## src/rtl/alu_ctrl_pkg.sv

```systemverilog
// alu_ctrl_pkg
// Shared definitions for the ALU control sequencer and its arbiter:
// opcode encodings, sequencer state type and response flag bit positions.
package alu_ctrl_pkg;

  localparam logic [1:0] OP_ADD = 2'b00;
  localparam logic [1:0] OP_SUB = 2'b01;
  localparam logic [1:0] OP_CMP = 2'b10;
  localparam logic [1:0] OP_AND = 2'b11;

  typedef enum logic [1:0] {
    StIdle = 2'b00,
    StExec = 2'b01,
    StResp = 2'b10
  } alu_ctrl_state_t;

  // Bit positions inside the 3-bit response flag word {great, less, eq}.
  localparam int unsigned FLAG_EQ    = 0;
  localparam int unsigned FLAG_LESS  = 1;
  localparam int unsigned FLAG_GREAT = 2;

endpackage

```

## src/rtl/alu_ctrl_arbiter_rr_arb2.sv

```systemverilog
// rr_arb2
// Two-requester round-robin arbiter. Grant is combinational from the valid
// bits and the priority pointer; the pointer moves to the other requester on
// every accepted grant.
// Ports:
//   clk, rst   clock, synchronous active-high reset
//   req_valid  per-requester valid
//   accept     high when the current grant is being taken this cycle
//   grant      one-hot (or zero) grant
module rr_arb2 (
  input  logic       clk,
  input  logic       rst,
  input  logic [1:0] req_valid,
  input  logic       accept,
  output logic [1:0] grant
);

  logic ptr_q;

  always_comb begin
    grant = 2'b00;
    unique case (req_valid)
      2'b01:   grant = 2'b01;
      2'b10:   grant = 2'b10;
      2'b11:   grant = ptr_q ? 2'b10 : 2'b01;
      default: grant = 2'b00;
    endcase
  end

  // grant[1] is the granted index; priority passes to the other requester.
  always_ff @(posedge clk) begin
    if (rst) begin
      ptr_q <= 1'b0;
    end else if (accept) begin
      ptr_q <= ~grant[1];
    end
  end

endmodule

```

## src/rtl/alu_ctrl_arbiter.sv

```systemverilog
// alu_ctrl_arbiter
// Sequencer for the clockless 4-bit ALU datapath. Accepts requests from two
// requesters (round-robin), drives the ALU for one execute cycle, captures
// the datapath outputs and returns a tagged response on one channel.
// Ports:
//   clk, rst                 clock, synchronous active-high reset
//   req_valid / req_ready    per-requester handshake (bit i = requester i)
//   req{0,1}_op/_a/_b        opcode and operands per requester
//   rsp_valid / rsp_ready    response handshake
//   rsp_id/rsp_data/rsp_flags response owner, result, {great, less, eq}
//   busy                     state is not idle
//   alu_sel/alu_a/alu_b      datapath drive, zero outside the execute cycle
//   alu_result/alu_answer/alu_eq/alu_less/alu_great  datapath outputs
module alu_ctrl_arbiter
  import alu_ctrl_pkg::*;
(
  input  logic       clk,
  input  logic       rst,
  input  logic [1:0] req_valid,
  output logic [1:0] req_ready,
  input  logic [1:0] req0_op,
  input  logic [3:0] req0_a,
  input  logic [3:0] req0_b,
  input  logic [1:0] req1_op,
  input  logic [3:0] req1_a,
  input  logic [3:0] req1_b,
  output logic       rsp_valid,
  input  logic       rsp_ready,
  output logic       rsp_id,
  output logic [4:0] rsp_data,
  output logic [2:0] rsp_flags,
  output logic       busy,
  output logic [1:0] alu_sel,
  output logic [3:0] alu_a,
  output logic [3:0] alu_b,
  input  logic [4:0] alu_result,
  input  logic [3:0] alu_answer,
  input  logic       alu_eq,
  input  logic       alu_less,
  input  logic       alu_great
);

  alu_ctrl_state_t state_q, state_d;
  logic [1:0] grant;
  logic       accept;
  logic [1:0] op_q;
  logic [3:0] a_q, b_q;
  logic       id_q;
  logic [4:0] rsp_data_q, cap_data;
  logic [2:0] rsp_flags_q, cap_flags;

  rr_arb2 u_arb (
    .clk       (clk),
    .rst       (rst),
    .req_valid (req_valid),
    .accept    (accept),
    .grant     (grant)
  );

  // Ready depends combinationally on valid through the grant.
  assign req_ready = (state_q == StIdle) ? grant : 2'b00;
  assign accept    = |(req_valid & req_ready);

  always_comb begin
    state_d = state_q;
    unique case (state_q)
      StIdle:  if (accept) state_d = StExec;
      StExec:  state_d = StResp;
      StResp:  if (rsp_ready) state_d = StIdle;
      default: state_d = StIdle;
    endcase
  end

  always_ff @(posedge clk) begin
    if (rst) state_q <= StIdle;
    else     state_q <= state_d;
  end

  // Request latch.
  always_ff @(posedge clk) begin
    if (rst) begin
      op_q <= OP_ADD;
      a_q  <= 4'h0;
      b_q  <= 4'h0;
      id_q <= 1'b0;
    end else if (accept) begin
      op_q <= grant[1] ? req1_op : req0_op;
      a_q  <= grant[1] ? req1_a  : req0_a;
      b_q  <= grant[1] ? req1_b  : req0_b;
      id_q <= grant[1];
    end
  end

  // Select the datapath output relevant to the latched opcode.
  always_comb begin
    cap_data  = 5'h00;
    cap_flags = 3'b000;
    unique case (op_q)
      OP_ADD, OP_SUB: cap_data = alu_result;
      OP_CMP: begin
        cap_flags[FLAG_GREAT] = alu_great;
        cap_flags[FLAG_LESS]  = alu_less;
        cap_flags[FLAG_EQ]    = alu_eq;
      end
      OP_AND:  cap_data = {1'b0, alu_answer};
      default: cap_data = 5'h00;
    endcase
  end

  always_ff @(posedge clk) begin
    if (rst) begin
      rsp_data_q  <= 5'h00;
      rsp_flags_q <= 3'b000;
    end else if (state_q == StExec) begin
      rsp_data_q  <= cap_data;
      rsp_flags_q <= cap_flags;
    end
  end

  assign rsp_valid = (state_q == StResp);
  assign rsp_id    = id_q;
  assign rsp_data  = rsp_data_q;
  assign rsp_flags = rsp_flags_q;
  assign busy      = (state_q != StIdle);

  // Datapath held quiescent except during the execute cycle.
  assign alu_sel = (state_q == StExec) ? op_q : 2'b00;
  assign alu_a   = (state_q == StExec) ? a_q  : 4'h0;
  assign alu_b   = (state_q == StExec) ? b_q  : 4'h0;

endmodule

```

## config.mk

```make
export PLATFORM = asap7
export DESIGN_NAME = alu_ctrl_arbiter
export DESIGN_NICKNAME = d
export VERILOG_FILES = /design/src/rtl/alu_ctrl_pkg.sv /design/src/rtl/alu_ctrl_arbiter_rr_arb2.sv /design/src/rtl/alu_ctrl_arbiter.sv
export SDC_FILE = /design/constraint.sdc
export NUM_CORES = 1
export LEC_CHECK = 0
export BUFFER_PORTS_ARGS = -buffer_cell BUFx2_ASAP7_75t_R
export CAP_MARGIN = 20
export CORE_MARGIN = 1.5
export CORE_UTILIZATION = 49
export CORNER = TC
export DETAILED_ROUTE_END_ITERATION = 16
export HOLD_SLACK_MARGIN = 12.0
export PLACE_DENSITY = 0.81
export SLEW_MARGIN = 5
export SYNTH_ARGS = -nofsm -noshare
export SYNTH_HDL_FRONTEND = slang
export SYNTH_SLANG_ARGS = --single-unit
export TNS_END_PERCENT = 100
```

## constraint.sdc

```tcl
# times in ps, capacitances in fF
create_clock -name clk -period 200 [get_ports clk]
set_input_delay 40 -clock clk [delete_from_list [all_inputs] [get_ports clk]]
set_output_delay 40 -clock clk [all_outputs]
set_load 3 [all_outputs]
```

==> reports/metrics.cfg <==
[floorplan]
die_w_um = 9.16
die_h_um = 9.16
rows = 22
core_area_um2 = 36.2
start_util_pct = 51.4
io_pins = 60
die-area_um2 = 84.0

[global_routing]
grt_max_degree = 14
grt_pass1_wl_um = 782
use_m4_pct = 3.28
grt_use_m2_pct = 13.0
gr-total-overflow = 0
gr-max-usage-layer = M3
grt_pass1_vias = 1694
use_m3_pct = 14.6
grt.total_usage_pct = 7.08

[synthesis]
synth_adder_area_share_pct = 0
synth_top_area_share_pct = 34.5
synth_simple_gate_area_share_pct = 16.5
synthXorXnorAreaFrac_pct = 0
seq_area_frac_synth_pct = 34.5
synth_cells = 144
yosys.area.top_type = DFFHQNx1
syn_nets = 181
synth_area_um2 = 18.6
synth_comb_area_leader = compound AO/OA/AOI/OAI gates
yosysUniqueCellTypes = 20
yosysWarnings = 1
syn_avg_cell_area_um2 = 0.129
ys_seq_elements = 22
synth_area_leaders = DFFHQNx1, OA21x2, AOI221x1
synth_compound_area_share_pct = 38.9

[timing]
layout_min_cycle_time_ps = 258
slew_viol_final = 0
worst_slack_ps = -57.7
fin_tns_setup_ps = -878
skew_ps = 4.34
fmax_mhz = 3880
relSlewSlack_pct = 74.4
hold_ws_ps = 22.5
tightest_slew_ps = 82.0
setup_viol = 30
rsz0062_at_grt = true
finalHoldViolCount = 0
fin_crit_sh_pct = 129

[power]
ir_worst_vdd_mv = 5.50
powerDensity_nw_per_um2 = 13300
total_leakage_power_nw = 25.5

[routing]
dr_total_vias = 1679
first_iter_violations = 10
dr.pass1.iters = 2
drc_errors = 0
wire_per_inst_um = 1.84
drt_wl_total_um = 503
ant_nets = 0
via_per_inst = 6.13

[placed_design]
finalWeightedCongestion = 0.518
place.port_buffers = 59
dpl.hpwl_um = 369

[worst_setup_path]
end_kind = output pin
crit_start = state_q[1]
required_ps = 160
path_max_fanout = 5
arrival_ps = 218
startpoint_type = register
r2r_start = state_q[0]
max_stage_delay_ps = 81
slowest_stage = DFFHQNx2
path_cells = AND2x4, OA211x2, BUFx6f
critical_path_class = reg2out

[cells_and_area]
fin_util_pct = 76.7
layout_common_cells = BUFx2, BUFx3, OA21x2, DFFHQNx1, INVx1
finalNetCount = 268
areaGrowthSynthToFinish_pct = 49.3
final_common_cell = BUFx2
diodes = 0
layout-drive-gt1-share_pct = 60.4

[clock_tree]
cts_buffer_depth = 2
clockRootBuffer = BUFx2
clkSinkCount = 22
clk_pin_slew_ps = 39
htree_levels = 1
cts_tree = done
insertion_delay_ps = 49
tritoncts.num_buffers = 3

[run_status]
status = finished, violations left
violations = setup timing

[flow_run]
cap_violations = 0

[min_path]
min_from = req0_op[1]
hp-class = in2reg

## per-stage QoR
stage                     cell area [µm²]  power, mW  cells  setup slack (ps)
after detailed placement             24.5      0.286    249             0.834
after CTS                            26.3      0.359    267             -54.7
after floorplan                      18.6      0.250    144              3.18
after global routing                 27.8      0.382    274             -64.6
final                                27.8      0.371    274             -57.7
after global placement               24.5      0.283    249              5.62
## layer usage
layer / up-vias / routed length [µm] / share of wire [%]
M1: 675 / - / -
M2: 877 / 177 / 35
M3: 98 / 249 / 50
M4: 29 / 45 / 8.9
M5: 0 / 31 / 6.2
M6: 0 / 0 / 0
M7: - / 0 / 0
## worst max-delay path, delay by kind of cell, from the launching register on
kind / cells / cell delay, ps
AOI/OAI and AO/OA: 1 / 37
buffers and inverters: 1 / 20
DFF: 1 / 81
and+or+nand+nor: 1 / 31
## final cells by class
| type | instances | area, µm² |
|---|---|---|
| Tap cell | 44 | 1.28 |
| Inverter | 16 | 0.758 |
| Clock buffer | 4 | 0.335 |
| Fill cell | 175 | 8.46 |
| Multi-Input combinational cell | 93 | 10.8 |
| Timing Repair Buffer | 95 | 8.14 |
| Sequential cell | 22 | 6.43 |
## flip-flops by register name, summed over array words and instances, names as in the netlist
signal and flops:
a_q 4, op_q 2, rsp_flags 3, u_arb.ptr_q 1, rsp_data 5, rsp_id 1, state_q 2, b_q 4
## cells by family after synthesis
| family | count (synthesis) |
|---|---|
| flops | 22 |
| buf+inv | 29 |
| simple gates | 34 |
| compound gates | 59 |
## what timing repair did
item                                    CTS  global route
setup buffers                             5             6
hold buffers                              9             0
cloned                                    0             1
endpoints found under the hold margin     9             0
endpoints found under the setup margin   14            24
pin swaps                                 2             8
resized for setup                        17            16
## power breakdown
part	switching [mW]	internal [mW]	total (mW)
sequential	0.0102	0.148	0.158
combinational	0.0694	0.0779	0.147
clock	0.0407	0.0246	0.0653
## synthesized netlist by cell type
| master | n |
|---|---|
| OA21x2 | 23 |
| DFFHQNx1 | 22 |
| INVx1 | 16 |
| NAND2x1 | 13 |
| OAI21x1 | 11 |
| NOR2x1 | 9 |
| AOI221x1 | 8 |
| BUFx3 | 6 |
| OA211x2 | 6 |
| BUFx2 | 5 |
| AND2x2 | 4 |
| AO21x1 | 4 |
| AO22x1 | 4 |
| AND3x1 | 3 |
| AND5x1 | 3 |
| AOI21x1 | 2 |
| BUFx6f | 2 |
| AND4x1 | 1 |
| AOI211x1 | 1 |
| OR3x1 | 1 |
## final timing paths
kind | end | slack [ps] | depth (start not counted)
max reg2reg | rsp_flags[2] | -21 | 6
max | req_ready[0] | -58 | 3
min reg2reg | a_q[2] | 63 | 1
min | op_q[1] | 22 | 3
No activity file was read; power rests on OpenSTA's default activity.
